## config.mk

```make
export PLATFORM = ihp-sg13g2
export DESIGN_NAME = reg_scoreboard
export DESIGN_NICKNAME = d
export VERILOG_FILES = /design/src/rtl/reg_scoreboard.sv
export SDC_FILE = /design/constraint.sdc
export NUM_CORES = 1
export LEC_CHECK = 0
export BUFFER_PORTS_ARGS = -buffer_cell sg13g2_buf_2
export CAP_MARGIN = 30
export CORE_UTILIZATION = 35
export CTS_BUF_LIST = sg13g2_buf_4
export CTS_CLUSTER_SIZE = 8
export DETAILED_ROUTE_END_ITERATION = 16
export PLACE_DENSITY = 0.62
export SLEW_MARGIN = 40
export SYNTH_ARGS = -nofsm -noshare
export SYNTH_HDL_FRONTEND = slang
export SYNTH_SLANG_ARGS = --single-unit
```

## constraint.sdc

```tcl
create_clock -name clk_i -period 3.49 [get_ports clk_i]
set_input_delay 0.5235 -clock clk_i [delete_from_list [all_inputs] [get_ports clk_i]]
set_output_delay 0.5235 -clock clk_i [all_outputs]
set_load 0.02 [all_outputs]
```

## src/rtl/reg_scoreboard.sv

```systemverilog
// Register scoreboard for the ID stage: one countdown per architectural register
// tracks in-flight writes and decides whether the instruction in ID may issue.
module reg_scoreboard #(
    parameter int NREG    = 32,
    parameter int NSRC    = 2,
    parameter int MAX_LAT = 4,
    localparam int AW     = $clog2(NREG),
    localparam int LW     = $clog2(MAX_LAT + 1)
) (
    input  logic                 clk_i,
    input  logic                 rst_i,
    input  logic                 issue_valid_i,
    input  logic                 issue_we_i,
    input  logic [AW-1:0]        issue_rd_i,
    input  logic [LW-1:0]        issue_lat_i,
    input  logic                 flush_i,
    input  logic [NSRC-1:0]      src_used_i,
    input  logic [NSRC*AW-1:0]   src_addr_i,
    output logic [NSRC-1:0]      src_busy_o,
    output logic                 waw_o,
    output logic                 stall_o,
    output logic                 issue_accept_o,
    output logic [NREG-1:0]      pending_o
);

    localparam logic [LW-1:0] MAX_LAT_L = LW'(MAX_LAT);

    // Handshake: issue_valid_i holds an instruction in ID; it leaves ID only in a
    // cycle where issue_accept_o is high, and stall_o asks PC/IF_ID to hold it.
    logic [LW-1:0] cnt      [NREG];
    logic [LW-1:0] cnt_next [NREG];
    logic [LW-1:0] eff_lat;
    logic [LW-1:0] rd_cnt;
    logic          load_en;

    always_comb begin
        eff_lat = (issue_lat_i > MAX_LAT_L) ? MAX_LAT_L : issue_lat_i;
    end

    // Register 0 never matches here, so rd_cnt is zero for it.
    always_comb begin
        rd_cnt = '0;
        for (int r = 1; r < NREG; r++) begin
            if (issue_rd_i == AW'(r)) begin
                rd_cnt = cnt[r];
            end
        end
    end

    always_comb begin
        src_busy_o = '0;
        for (int k = 0; k < NSRC; k++) begin
            for (int r = 1; r < NREG; r++) begin
                if (src_used_i[k] && (src_addr_i[k*AW +: AW] == AW'(r)) && (cnt[r] != '0)) begin
                    src_busy_o[k] = 1'b1;
                end
            end
        end
    end

    // A slower in-flight write to the same register would land after this one.
    always_comb begin
        waw_o          = issue_valid_i & issue_we_i & (issue_rd_i != '0) & (rd_cnt > eff_lat);
        stall_o        = issue_valid_i & ((|src_busy_o) | waw_o);
        issue_accept_o = issue_valid_i & ~stall_o & ~flush_i;
        load_en        = issue_accept_o & issue_we_i & (issue_rd_i != '0);
    end

    // A fresh load takes priority over the decrement of the same register.
    always_comb begin
        for (int r = 0; r < NREG; r++) begin
            cnt_next[r] = cnt[r];
            if (r == 0) begin
                cnt_next[r] = '0;
            end else if (load_en && (issue_rd_i == AW'(r))) begin
                cnt_next[r] = eff_lat;
            end else if (cnt[r] != '0) begin
                cnt_next[r] = cnt[r] - LW'(1);
            end
        end
    end

    always_ff @(posedge clk_i or negedge rst_i) begin
        if (!rst_i) begin
            for (int r = 0; r < NREG; r++) begin
                cnt[r] <= '0;
            end
        end else begin
            for (int r = 0; r < NREG; r++) begin
                cnt[r] <= cnt_next[r];
            end
        end
    end

    always_comb begin
        pending_o = '0;
        for (int r = 1; r < NREG; r++) begin
            pending_o[r] = (cnt[r] != '0);
        end
    end

endmodule

```

## ihp-sg13g2_excerpts/config.mk

```make
# Excerpt of ihp-sg13g2/config.mk
# The design's config.mk overrides what is set with ?=.
export DONT_USE_CELLS += \
sg13g2_lgcp_1 \
sg13g2_sighold \
sg13g2_slgcp_1 \
sg13g2_dfrbp_2
export IO_PLACER_V ?= Metal2
export IO_PLACER_H ?= Metal3
export CORE_MARGIN ?= 17.5
export PLACE_DENSITY ?= 0.65
export MIN_ROUTING_LAYER    ?= Metal2
export MAX_ROUTING_LAYER    ?= Metal5
```

## ihp-sg13g2_excerpts/tech.lef

```lef
# Excerpt of ihp-sg13g2/lef/sg13g2_tech.lef
LAYER Metal1
  TYPE ROUTING ;
  DIRECTION HORIZONTAL ;
  PITCH 0.42 ;
  WIDTH 0.16 ;
END Metal1
LAYER Metal2
  TYPE ROUTING ;
  DIRECTION VERTICAL ;
  PITCH 0.48 ;
  WIDTH 0.20 ;
END Metal2
LAYER Metal3
  TYPE ROUTING ;
  DIRECTION HORIZONTAL ;
  PITCH 0.42 ;
  WIDTH 0.20 ;
END Metal3
LAYER Metal4
  TYPE ROUTING ;
  DIRECTION VERTICAL ;
  PITCH 0.48 ;
  WIDTH 0.20 ;
END Metal4
LAYER Metal5
  TYPE ROUTING ;
  DIRECTION HORIZONTAL ;
  PITCH 0.42 ;
  WIDTH 0.20 ;
END Metal5
# Excerpt of ihp-sg13g2/lef/sg13g2_stdcell.lef
SITE CoreSite
  CLASS CORE ;
  SIZE 0.48 BY 3.78 ;
END CoreSite
```

## ihp-sg13g2_excerpts/setRC.tcl

```tcl
# Excerpt of ihp-sg13g2/setRC.tcl
# Resistance in kohm and capacitance in pF, per um of wire. Final timing uses extracted values instead.
set_layer_rc -layer Metal2 -resistance 2.53519E-03 -capacitance 1.69121E-04
set_layer_rc -layer Metal3 -resistance 1.54329E-03 -capacitance 1.82832E-04
set_layer_rc -layer Metal4 -resistance 6.31424E-04 -capacitance 1.66454E-04
set_layer_rc -layer Metal5 -resistance 6.84051E-04 -capacitance 8.57431E-05
set_wire_rc -signal -resistance 2.07259E-03 -capacitance 1.73072E-04
set_wire_rc -clock -resistance 2.48603E-03 -capacitance 1.44812E-04
```

## ihp-sg13g2_excerpts/cells.lib

```liberty
/* Excerpt of the cell library that the flow read, with its values unchanged. Cells: for some kinds
   of gate, the type with the most total area after synthesis of the first run. It also covers part
   of the worst setup path after layout of the first run. Delay tables are given for some arcs of
   that path, cut to the rows and columns near its slews and loads. Of an arc's conditions, only
   those that set its delay on the path are kept. The other tables are samples, cut to their first
   index points. Everything else is left out. */
/* ihp-sg13g2/lib/sg13g2_stdcell_typ_1p20V_25C.lib */
library (sg13g2_stdcell_typ_1p20V_25C) {
  delay_model : table_lookup;
  capacitive_load_unit (1,pf);
  leakage_power_unit : "1pW";
  time_unit : "1ns";
  voltage_unit : "1V";
  nom_temperature : 25;
  nom_voltage : 1.2;
  operating_conditions (sg13g2_stdcell_typ_1p20V_25C) {
    process : 1;
    temperature : 25;
    voltage : 1.2;
  }
  power_lut_template (POWER_7x7ds1) {
    variable_1 : input_transition_time;
    variable_2 : total_output_net_capacitance;
  }
  lu_table_template (TIMING_DELAY_7x7ds1) {
    variable_1 : input_net_transition;
    variable_2 : total_output_net_capacitance;
  }
  power_lut_template (passive_POWER_7x1ds1) {
    variable_1 : input_transition_time;
  }
  cell (sg13g2_a22oi_1) {
    area : 10.8486;
    pin (Y) {
      direction : "output";
      function : "!((A1*A2)+(B1*B2))";
      max_capacitance : 0.3;
      timing () {
        related_pin : "A1";
        timing_sense : negative_unate;
        timing_type : combinational;
        when : "(A2 * B1)";
        cell_rise (TIMING_DELAY_7x7ds1) {
          index_1 ("0.0186, 0.0966");
          index_2 ("0.001, 0.0234, 0.039");
          values ( \
            "0.0540753, 0.18555, 0.275741", \
            "0.082028, 0.218856, 0.30942" \
          );
        }
      }
    }
    pin (A1) {
      direction : "input";
      capacitance : 0.00310361;
    }
    pin (A2) {
      direction : "input";
      capacitance : 0.00309569;
    }
    pin (B1) {
      direction : "input";
      capacitance : 0.00303787;
    }
    pin (B2) {
      direction : "input";
      capacitance : 0.00301539;
    }
  }
  cell (sg13g2_buf_2) {
    area : 9.072;
    pin (X) {
      direction : "output";
      function : "A";
      max_capacitance : 0.6;
      timing () {
        related_pin : "A";
        timing_sense : positive_unate;
        timing_type : combinational;
        cell_rise (TIMING_DELAY_7x7ds1) {
          index_1 ("0.0186, 0.0966");
          index_2 ("0.001, 0.0468, 0.078");
          values ( \
            "0.0560683, 0.126202, 0.169967", \
            "0.0935084, 0.164723, 0.20844" \
          );
        }
        cell_fall (TIMING_DELAY_7x7ds1) {
          index_1 ("0.0186, 0.0966");
          index_2 ("0.001, 0.0468, 0.078");
          values ( \
            "0.0610477, 0.122568, 0.157706", \
            "0.0973287, 0.160149, 0.195372" \
          );
        }
      }
    }
    pin (A) {
      direction : "input";
      capacitance : 0.00261926;
    }
  }
  cell (sg13g2_dfrbpq_1) {
    area : 48.9888;
    cell_leakage_power : 510.516;
    pin (Q) {
      direction : "output";
      function : "IQ";
      max_capacitance : 0.3;
    }
    pin (CLK) {
      direction : "input";
      capacitance : 0.00276968;
      internal_power () {
        rise_power (passive_POWER_7x1ds1) {
          index_1 ("0.0186, 0.0966, 0.174");
          values ( \
            "0.0110468, 0.0106605, 0.0106869" \
          );
        }
      }
    }
    pin (D) {
      direction : "input";
      capacitance : 0.00141962;
    }
    pin (RESET_B) {
      direction : "input";
      capacitance : 0.00508666;
    }
    ff (IQ,IQN) {
      clear : "RESET_B'";
      clocked_on : "CLK";
      next_state : "D";
    }
  }
  cell (sg13g2_mux2_1) {
    area : 18.144;
    cell_leakage_power : 246.339;
    pin (X) {
      direction : "output";
      function : "(!S*A0)+(S*A1)";
      max_capacitance : 0.3;
      internal_power () {
        related_pin : "S";
        rise_power (POWER_7x7ds1) {
          index_1 ("0.0186, 0.0966");
          index_2 ("0.001, 0.0234, 0.039");
          values ( \
            "0.00907677, 0.00945737, 0.00948487", \
            "0.00898543, 0.00934673, 0.00940513" \
          );
        }
      }
    }
    pin (A0) {
      direction : "input";
      capacitance : 0.00278055;
    }
    pin (A1) {
      direction : "input";
      capacitance : 0.00288461;
    }
    pin (S) {
      direction : "input";
      capacitance : 0.00505031;
    }
  }
  cell (sg13g2_nand2b_1) {
    area : 9.072;
    pin (Y) {
      direction : "output";
      function : "!(!A_N*B)";
      max_capacitance : 0.3;
      timing () {
        related_pin : "A_N";
        timing_sense : positive_unate;
        timing_type : combinational;
        cell_fall (TIMING_DELAY_7x7ds1) {
          index_1 ("0.0186, 0.0966, 0.174");
          index_2 ("0.001, 0.0234");
          values ( \
            "0.0626503, 0.158686", \
            "0.0948581, 0.191487", \
            "0.11484, 0.211766" \
          );
        }
      }
    }
    pin (A_N) {
      direction : "input";
      capacitance : 0.00224218;
    }
    pin (B) {
      direction : "input";
      capacitance : 0.00302537;
    }
  }
  cell (sg13g2_nor2_1) {
    area : 7.2576;
    pin (Y) {
      direction : "output";
      function : "!(A+B)";
      max_capacitance : 0.3;
      timing () {
        related_pin : "A";
        timing_sense : negative_unate;
        timing_type : combinational;
        cell_rise (TIMING_DELAY_7x7ds1) {
          index_1 ("0.0186, 0.0966, 0.174");
          index_2 ("0.039, 0.0648");
          values ( \
            "0.262696, 0.410879", \
            "0.294121, 0.442904", \
            "0.322426, 0.471306" \
          );
        }
      }
    }
    pin (A) {
      direction : "input";
      capacitance : 0.00304068;
    }
    pin (B) {
      direction : "input";
      capacitance : 0.00291906;
    }
  }
  cell (sg13g2_o21ai_1) {
    area : 9.072;
    cell_leakage_power : 126.64;
    pin (Y) {
      direction : "output";
      function : "!((A1+A2)*B1)";
      max_capacitance : 0.3;
    }
    pin (A1) {
      direction : "input";
      capacitance : 0.00337155;
    }
    pin (A2) {
      direction : "input";
      capacitance : 0.0033406;
    }
    pin (B1) {
      direction : "input";
      capacitance : 0.00320963;
    }
  }
  cell (sg13g2_or2_1) {
    area : 9.072;
    pin (X) {
      direction : "output";
      function : "(A+B)";
      max_capacitance : 0.3;
      timing () {
        related_pin : "A";
        timing_sense : positive_unate;
        timing_type : combinational;
        cell_rise (TIMING_DELAY_7x7ds1) {
          index_1 ("0.0966, 0.174");
          index_2 ("0.001, 0.0234, 0.039");
          values ( \
            "0.0935304, 0.160028, 0.203514", \
            "0.117497, 0.184864, 0.228309" \
          );
        }
        cell_fall (TIMING_DELAY_7x7ds1) {
          index_1 ("0.0186, 0.0966");
          index_2 ("0.001, 0.0234, 0.039");
          values ( \
            "0.0927283, 0.157376, 0.193404", \
            "0.122088, 0.187558, 0.223618" \
          );
        }
      }
    }
    pin (A) {
      direction : "input";
      capacitance : 0.00246875;
    }
    pin (B) {
      direction : "input";
      capacitance : 0.00229712;
    }
  }
}
```

Use of the excerpt's cells after synthesis of the first run
- cells by type (library cell ; number ; area of all instances (um^2)):
    dfrbpq_1 ; 93 ; 4556.0
    mux2_1 ; 78 ; 1415.2
    o21ai_1 ; 106 ; 961.6
    nor2_1 ; 67 ; 486.3
    buf_2 ; 47 ; 426.4
    nand2b_1 ; 38 ; 344.7
    a22oi_1 ; 30 ; 325.5
    or2_1 ; 6 ; 54.4
    other types (28) ; 434 ; 4655.8
    total ; 899 ; 13225.8

Cell delays on the worst setup path of the routed design of the first run
Extracted parasitics: loads include the wires, and delays are computed at the effective capacitance, not at the whole load.
- path type: in2out
- input arrival: 0.5235 ns
- arc by arc (library cell ; arc ; transitions ; input wire delay (ns) ; slew at the input (ns) ; output load (pF) ; arc delay (ns)):
    buf_2 ; A to X ; fall to fall ; 0.0000 ; 0.0000 ; 0.0308 ; 0.0916
    buf_1 ; A to X ; fall to fall ; 0.0011 ; 0.0589 ; 0.0440 ; 0.1706
    buf_1 ; A to X ; fall to fall ; 0.0016 ; 0.1412 ; 0.0309 ; 0.1710
    nor2_1 ; A to Y ; fall to rise ; 0.0002 ; 0.1021 ; 0.0510 ; 0.3646
    a22oi_1 ; B1 to Y ; rise to fall ; 0.0014 ; 0.4280 ; 0.0037 ; 0.1307
    nand2b_1 ; A_N to Y ; fall to fall ; 0.0000 ; 0.1032 ; 0.0050 ; 0.1139
    a22oi_1 ; A1 to Y ; fall to rise ; 0.0000 ; 0.0492 ; 0.0148 ; 0.1473
    or4_1 ; A to X ; rise to rise ; 0.0004 ; 0.1656 ; 0.0109 ; 0.1684
    a22oi_1 ; B1 to Y ; rise to fall ; 0.0002 ; 0.0580 ; 0.0105 ; 0.0941
    or2_1 ; A to X ; fall to fall ; 0.0001 ; 0.0880 ; 0.0072 ; 0.1370
    nor3_1 ; B to Y ; fall to rise ; 0.0000 ; 0.0393 ; 0.0082 ; 0.1425
    or2_1 ; A to X ; rise to rise ; 0.0001 ; 0.1418 ; 0.0075 ; 0.1270
    buf_2 ; A to X ; rise to rise ; 0.0001 ; 0.0430 ; 0.0228 ; 0.1011
- arrival: 2.4888 ns
- required time: 2.9665 ns
- path slack: 0.4777 ns

==> results of run 1 <==
==> worst max-delay path: stages <==
cell and delay, ps:
buf_2 90, buf_1 170, buf_1 170, nor2_1 360
a22oi_1 130, nand2b_1 110, a22oi_1 150, or4_1 170
a22oi_1 90, or2_1 140, nor3_1 140, or2_1 130
buf_2 100
==> per-layer routing <==
layer / up-vias / GRT usage (%) / share of wire, %
Metal1: 3290 / - / -
Metal5: - / 0 / 0.18
Metal3: 284 / 15.1 / 51
Metal2: 3156 / 18.3 / 44
Metal4: 15 / 0.324 / 5.4
==> area by class of cell <==
class                      count  area, µm²
tie                            1       7.26
multi-input combinational    662       7010
sequential                    93       4560
clock inverter                 3       16.3
fill                        2479      24300
inverter                      25        138
clock buffer                  17        247
timing repair buffer         144       1150
==> metrics by stage <==
step | area, µm² | total power [µW] | hold WS, ps | setup WS (ps)
final | 13100 | 2590 | 324 | 478
after floorplan | 13200 | 2040 | 273 | 1150
after CTS | 13100 | 2600 | 322 | 532
after global routing | 13100 | 2680 | 341 | 407
after detailed placement | 12900 | 2190 | 307 | 407
after global placement | 12900 | 2180 | 301 | 431
==> synth_stat cells <==
cell type    n  area (µm²)
a21o_1       9         114
a21oi_1     20         181
a221oi_1     7         102
a22oi_1     30         325
and2_1      23         209
and3_1       6        76.2
and4_1       5        72.6
buf_1       35         254
buf_16       8         363
buf_2       47         426
buf_4       21         305
buf_8        7         165
dfrbpq_1    93        4560
inv_1       24         131
inv_2        1        7.26
mux2_1      78        1420
mux4_1       1        38.1
nand2_1     64         464
nand2_2      1        10.9
nand2b_1    38         345
nand3_1     28         254
nand3b_1    11         140
nand4_1     51         555
nor2_1      67         486
nor2_2       1        10.9
nor2b_1     52         472
nor2b_2      1        12.7
nor3_1      15         136
nor3_2       4        65.3
nor4_1       6        65.3
nor4_2       3        65.3
o21ai_1    106         962
or2_1        6        54.4
or3_1       23         292
or4_1        6        87.1
tielo        1        7.26
==> how the worst max path moves through the flow <==
stage / to / slack, ps / cells after the start
after floorplan: stall_o / 1150 / 13
after global placement: cnt[24] / 430 / 14
after detailed placement: cnt[37] / 410 / 14
after CTS: issue_accept_o / 530 / 13
after global routing: issue_accept_o / 410 / 13
final: waw_o / 480 / 13
==> power breakdown <==
part | switching [µW] | internal [µW] | total (µW)
sequential | 83.9 | 1550 | 1630
clock | 243 | 181 | 425
combinational | 322 | 210 | 532
total | 649 | 1940 | 2590
==> cell families after synthesis <==
logic type	after synthesis
AO/OA/AOI/OAI	172
multiplexers	79
other	1
buffers and inverters	143
AND/OR/NAND/NOR	411
flip-flops	93
==> run metrics, run 1 <==
status=finished with violations; failing checks=fanout limit; Post-Syn Instances=899; largest net degree at the start of global routing=17; wire per inst=35.5 µm; power density cells=197 nW/µm²; P&R area growth vs syn=-0.727%; maximum vdd drop=4.86 mV; Seq cells post-synth=93; most frequent cells in the layout=o21ai_1 (106), dfrbpq_1 (93), buf_1 (84); DRT antenna net count=0; Mapped Area=13,200 µm²; Final nets=969; Max-Cap Viols=0; CP Class=primary input to primary output; CTS buffer count=17; Layout Utilization=35.1%; wire length on Metal3=17,100 µm; diode count=0; largest family of logic cells by synthesized area=simple AND/OR/NAND/NOR gates; vias per cell=7.14; Rel. slew slack=72.4%; initial core utilization=35.4%; Most flops, register=cnt; Metal4 WL=1810 µm; WP data arrival=2490 ps; hold path start=cnt[26]; Worst Path Required=2970 ps; Global Route Usage Sum=8.37%; Final setup viols=0; DIE HEIGHT=229 µm; leakage=1.56 µW; crit path max fanout=8; # IOs=62; Via Count=6,745; htree depth=4; Seq/Total Area, Yosys=34.4%; leading cell type in the layout, fill and taps excluded=o21ai_1; CTS hold repair buffers=0; root buf cell=buf_4; Post-Layout Cell Count=945; initial antenna violation count=0; Mean Syn Cell Area=14.7 µm²; DRT iter0 DRCs=383; Metal2 WL=14,600 µm; gr ovfl total=0; 1st-pass router iterations=5; crit start category=primary input; share of cells above drive strength 1=9.31%; Clk pin slew, worst setup/hold paths=50 ps; Yosys warning count=1; first-pass GRT wire length=49,200 µm; Max clock buf depth=2; Top Registers=cnt: 93 flops; postcts setup bufs=0; Detailed Place HPWL=27,100 µm; Worst-Margin Slew=693 ps; max-fanout violation count=1; DRC=0; reg2reg setup slack=890 ps; period utilisation layout=86.3%; clk_skew=14.1 ps; input/output buffers=60; synth unique cells=36; RD Place Congestion=0.558; post-CTS sizing=0; crit path capture type=primary output; CTS tree=done; latest clock arrival within the worst-skew pair=310 ps; die area=52,600 µm²; final setup TNS=0 ps; launch point of the critical path=issue_rd_i[1]; Die Wd=229 µm; worst flop-to-flop path startpoint=cnt[39]; fmax=332 MHz; RSZ-0062 raised after global routing=no; WHS Path Cells=2; mux share of post-synthesis cell area=11.0%; Worst Reg2Reg Path Length in Cells=11; vias in the first global route=6,598; TritonCTS Sinks=93; Compound-Gate Fraction of Synth Area=12.7%; Final min period=3010 ps; num rows=51; Final Hold Fails=0; reg2reg end=cnt[73]; worst min-delay path class=register to register; Core ar.=37,400 µm²; cell total after placement=925; n_taps=0; Hold Crit Endpoint=cnt[26]; xor and xnor area share after synthesis=0%; DRT Wirelength=33,600 µm; post-synthesis net count=924; Final Max Tran Viols=0; max reg flops=93; Simple-Gate Fraction of Synth Area=29.3%
(Power assumes the default switching activity.)
==> inputs of run 2 (changes only) <==
CORE_MARGIN = 25   (was default)
PLACE_DENSITY = 0.64   (was 0.62)
clock period = 2.5 ns   (was 3.49 ns; I/O delays follow)
==> run metrics, run 2 (synthesized netlist as in run 1, its figures left out) <==
clock share of power=16.2%; maximum vdd drop=6.88 mV; wire length on Metal3=17,200 µm; share of cells above drive strength 1=11.5%; Final setup viols=0; crit path capture type=primary output; first-pass GRT wire length=49,200 µm; failing checks=fanout limit; crit path max fanout=7; Max clock buf depth=2; cell total after placement=943; DIE HEIGHT=244 µm; most frequent cells in the layout=o21ai_1 (106), dfrbpq_1 (93), buf_1 (86); Metal4 WL=1610 µm; worst flop-to-flop path startpoint=cnt[18]; reg2reg setup slack=420 ps; clk_skew=11.1 ps; diode count=0; sw frac=25.0%; status=finished with violations; TritonCTS Sinks=93; # IOs=62; gr ovfl total=0; RD Place Congestion=0.566; die area=59,700 µm²; leading cell type in the layout, fill and taps excluded=o21ai_1; Clk pin slew, worst setup/hold paths=50 ps; Final nets=991; Final min period=2380 ps; internal power=2730 µW; reg2reg end=cnt[25]; Max-Cap Viols=0; Final Max Tran Viols=0; n_taps=0; Via Count=6,702; largest net degree at the start of global routing=17; DRT antenna net count=0; worst min-delay path class=primary input to asynchronous set/reset pin; WP data arrival=2010 ps; latest clock arrival within the worst-skew pair=300 ps; CP Class=primary input to primary output; Worst-Margin Slew=400 ps; Post-Layout Cell Count=967; max-fanout violation count=1; P&R area growth vs syn=1.71%; input/output buffers=60; CTS tree=done; CTS buffer count=17; Layout Utilization=36.0%; sequential power share=62.5%; Metal2 WL=14,500 µm; DRT iter0 DRCs=367; period utilisation layout=95.3%; wire per inst=34.5 µm; Core ar.=37,400 µm²; Top Registers=cnt: 93 flops; Power, Total=3640 µW; Die Wd=244 µm; Detailed Place HPWL=27,100 µm; vias in the first global route=6,662; max reg flops=93; htree depth=4; DRT Wirelength=33,400 µm; 1st-pass router iterations=5; Comb power frac=21.3%; DRC=0; crit start category=primary input; Min Hold Slack=316 ps; num rows=51; Global Route Usage Sum=7.37%; Most flops, register=cnt; fmax=420 MHz; initial core utilization=35.4%; Final Hold Fails=0; Rel. slew slack=84.0%; switching power=910 µW; Post-DP Area=13,100 µm²; Worst Path Required=2120 ps; initial antenna violation count=0; vias per cell=6.93; power density cells=271 nW/µm²; fin area=13,500 µm²; root buf cell=buf_4; leakage=1.54 µW; Worst Reg2Reg Path Length in Cells=11
-- run 2: layer usage --
metal / vias to the layer above / share of wire [%] / global-route usage, %
Metal5: - / 0.090 / 0
Metal4: 4 / 4.8 / 0.206
Metal3: 218 / 52 / 13.5
Metal2: 3142 / 44 / 16.0
Metal1: 3338 / - / -
-- run 2: how the worst max path moves through the flow --
stage	start	to	slack, ps	cells after the start
global route	issue_rd_i[1]	stall_o	-9	12
finish	issue_rd_i[1]	issue_accept_o	120	12
detailed placement	issue_rd_i[3]	cnt[39]	50	13
CTS	issue_rd_i[3]	stall_o	60	12
floorplan	issue_rd_i[3]	stall_o	450	13
global placement	issue_rd_i[3]	stall_o	70	12
-- run 2: timing repair --
action	4_1_cts	5_1_grt
hold buffers	0	0
setup buffers	0	4
gates resized for setup	0	4
endpoints found under the setup margin	0	3
-- run 2: power by group through the flow --
stage	sequential [µW]	combinational, µW	clock (µW)
after floorplan	2210	645	0
after global placement	2300	776	0
after detailed placement	2300	780	0
after CTS	2270	783	590
after global routing	2290	859	646
final	2280	776	589
-- run 2: area by class of cell --
type                       instances  area, µm²
timing repair buffer             166       1460
clock inverter                     3       16.3
multi-input combinational        662       7030
tie                                1       7.26
sequential                        93       4560
fill                            2454      23900
clock buffer                      17        247
inverter                          25        138
-- run 2: through the flow --
stage          setup slack, ps  setup TNS (ps)
3_3_place_gp              72.3               0
3_5_place_dp              48.6               0
4_1_cts                   55.0               0
5_1_grt                  -8.67           -9.95
2_1_floorplan              452               0
6_report                   118               0
-- run 2: critical path, stage by stage --
cell     delay (ps)
buf_2           100
buf_1           170
mux2_1          210
nand4_1          60
nand3_1         120
nor4_2          150
nand4_1         180
a22oi_1         170
or2_1           130
a21oi_1          80
nor3_1          120
buf_2           130
==> inputs of run 3 (changes only) <==
GPL_TIMING_DRIVEN = 0   (was default)
==> run metrics, run 3 (synthesized netlist as in run 1, its figures left out) <==
Worst-Margin Slew=416 ps; leading cell type in the layout, fill and taps excluded=o21ai_1; CP endpoint=stall_o; CTS buffer count=17; fmax=395 MHz; vias in the first global route=7,228; most frequent cells in the layout=o21ai_1 (106), buf_2 (101), buf_1 (93), dfrbpq_1 (93), mux2_1 (78); max-fanout violation count=1; fillers=2,390; reg2reg end=cnt[7]; crit path max fanout=6; Die Wd=244 µm; Final setup viols=2; Global Route Usage Sum=8.38%; latest clock arrival within the worst-skew pair=310 ps; Worst Reg2Reg Path Length in Cells=14; n_taps=0; power density cells=255 nW/µm²; DRC=0; clk_skew=9.00 ps; Clk pin slew, worst setup/hold paths=50 ps; Max clock buf depth=2; gr ovfl total=0; num rows=51; fin area=15,100 µm²; status=finished with violations; CTS hold repair buffers=0; initial antenna violation count=0; # IOs=62; Max-Cap Viols=0; Detailed Place HPWL=30,100 µm; Core ar.=37,400 µm²; Final nets=1,080; failing checks=fanout limit, setup timing; multi-input combinational cell area=7090 µm²; TritonCTS Sinks=93; RSZ-0062 raised after global routing=yes; htree depth=4; diode count=0; RD Place Congestion=0.579; fin worst setup slack=-28.5 ps; crit path capture type=primary output; largest net degree at the start of global routing=17; Rel. slew slack=83.4%; root buf cell=buf_4; WP data arrival=2150 ps; final setup TNS=-29.0 ps; vias per cell=6.97; crit start category=primary input; max reg flops=93; Reg area=4560 µm²; Final min period=2530 ps; Final Hold Fails=0; Final Max Tran Viols=0; share of cells above drive strength 1=19.4%; Post-DP Area=14,100 µm²; 1st-pass router iterations=5; launch point of the critical path=issue_rd_i[3]; Most flops, register=cnt; initial core utilization=35.4%; input/output buffers=50; Top Registers=cnt: 93 flops; wire per inst=36.1 µm; DRT Wirelength=38,200 µm; P&R area growth vs syn=14.1%; first-pass GRT wire length=54,800 µm; DRT antenna net count=0; worst flop-to-flop path startpoint=cnt[72]; maximum vdd drop=5.60 mV; CP Class=primary input to primary output; Worst Path Required=2120 ps; DIE HEIGHT=244 µm; DRT iter0 DRCs=566; worst min-delay path class=register to register; Via Count=7,364; leakage=1.47 µW; die area=59,700 µm²; reg2reg setup slack=100 ps; period utilisation layout=101%; CTS tree=done
==> run 3: cell types whose count changed in the layout (fill, tap and decap cells not counted), moves of 2 or more <==
cell,delta
buf_2,+30
buf_4,+24
buf_8,+17
buf_16,+11
buf_1,+7
nor3_1,-4
nor3_2,+4
nor2_1,-3
nor2_2,+3
nor2b_1,-2
nor2b_2,+2
==> run 3: worst min path at each step <==
stage               startpoint       to  slack, ps  cells after the start
floorplan              cnt[26]  cnt[26]        270                      2
global placement       cnt[26]  cnt[26]        290                      2
detailed placement     cnt[26]  cnt[26]        300                      2
CTS                    cnt[26]  cnt[26]        310                      2
global route           cnt[26]  cnt[26]        340                      2
finish                 cnt[26]  cnt[26]        320                      2
==> run 3: cell type report <==
| cell class | count | area share (%) |
|---|---|---|
| tie | 1 | 0.0481 |
| clock inverter | 3 | 0.108 |
| inverter | 25 | 0.914 |
| sequential | 93 | 30.2 |
| timing repair buffer | 142 | 9.99 |
| multi-input combinational | 662 | 47.0 |
| clock buffer | 17 | 1.64 |
| buffer | 113 | 10.1 |
==> run 3: worst max-delay path, cell delays in order <==
cell and delay [ps]:
buf_16 60, buf_16 70, buf_16 70, buf_16 70, buf_16 70, mux2_1 130
nand3_1 50, nand3_1 100, nor4_2 190, nand4_1 270, a22oi_1 170, or4_1 140
buf_8 80, buf_16 60, buf_16 60, nand3b_1 70, buf_2 110
==> run 3: metal layers <==
metal,wire length (µm),track usage [%],vias up
Metal5,518,0.304,-
Metal4,3180,0.742,25
Metal3,18400,14.5,406
Metal2,16100,18.4,3415
Metal1,-,-,3518
==> run 3: timing repair <==
item                       4_1_cts  5_1_grt
gates resized for setup         59       18
setup endpoints to repair       96       37
pin swaps                       17       18
setup buffers                   12       18
==> run 3: per-stage QoR <==
step	power [µW]	hold WS [ps]	utilization [%]	std cells	worst slack, ps
finish	3850	317	40.4	1056	-28.5
floorplan	2850	273	-	899	452
global placement	3190	285	36.6	949	26.4
CTS	3850	310	39.7	1040	8.16
global route	4010	342	40.4	1056	-75.0
detailed placement	3220	297	37.8	1012	-787
==> run 3: power by group <==
part	internal [µW]	switching [µW]
registers	2160	29.7
clock network	252	343
logic	470	602
total	2880	974
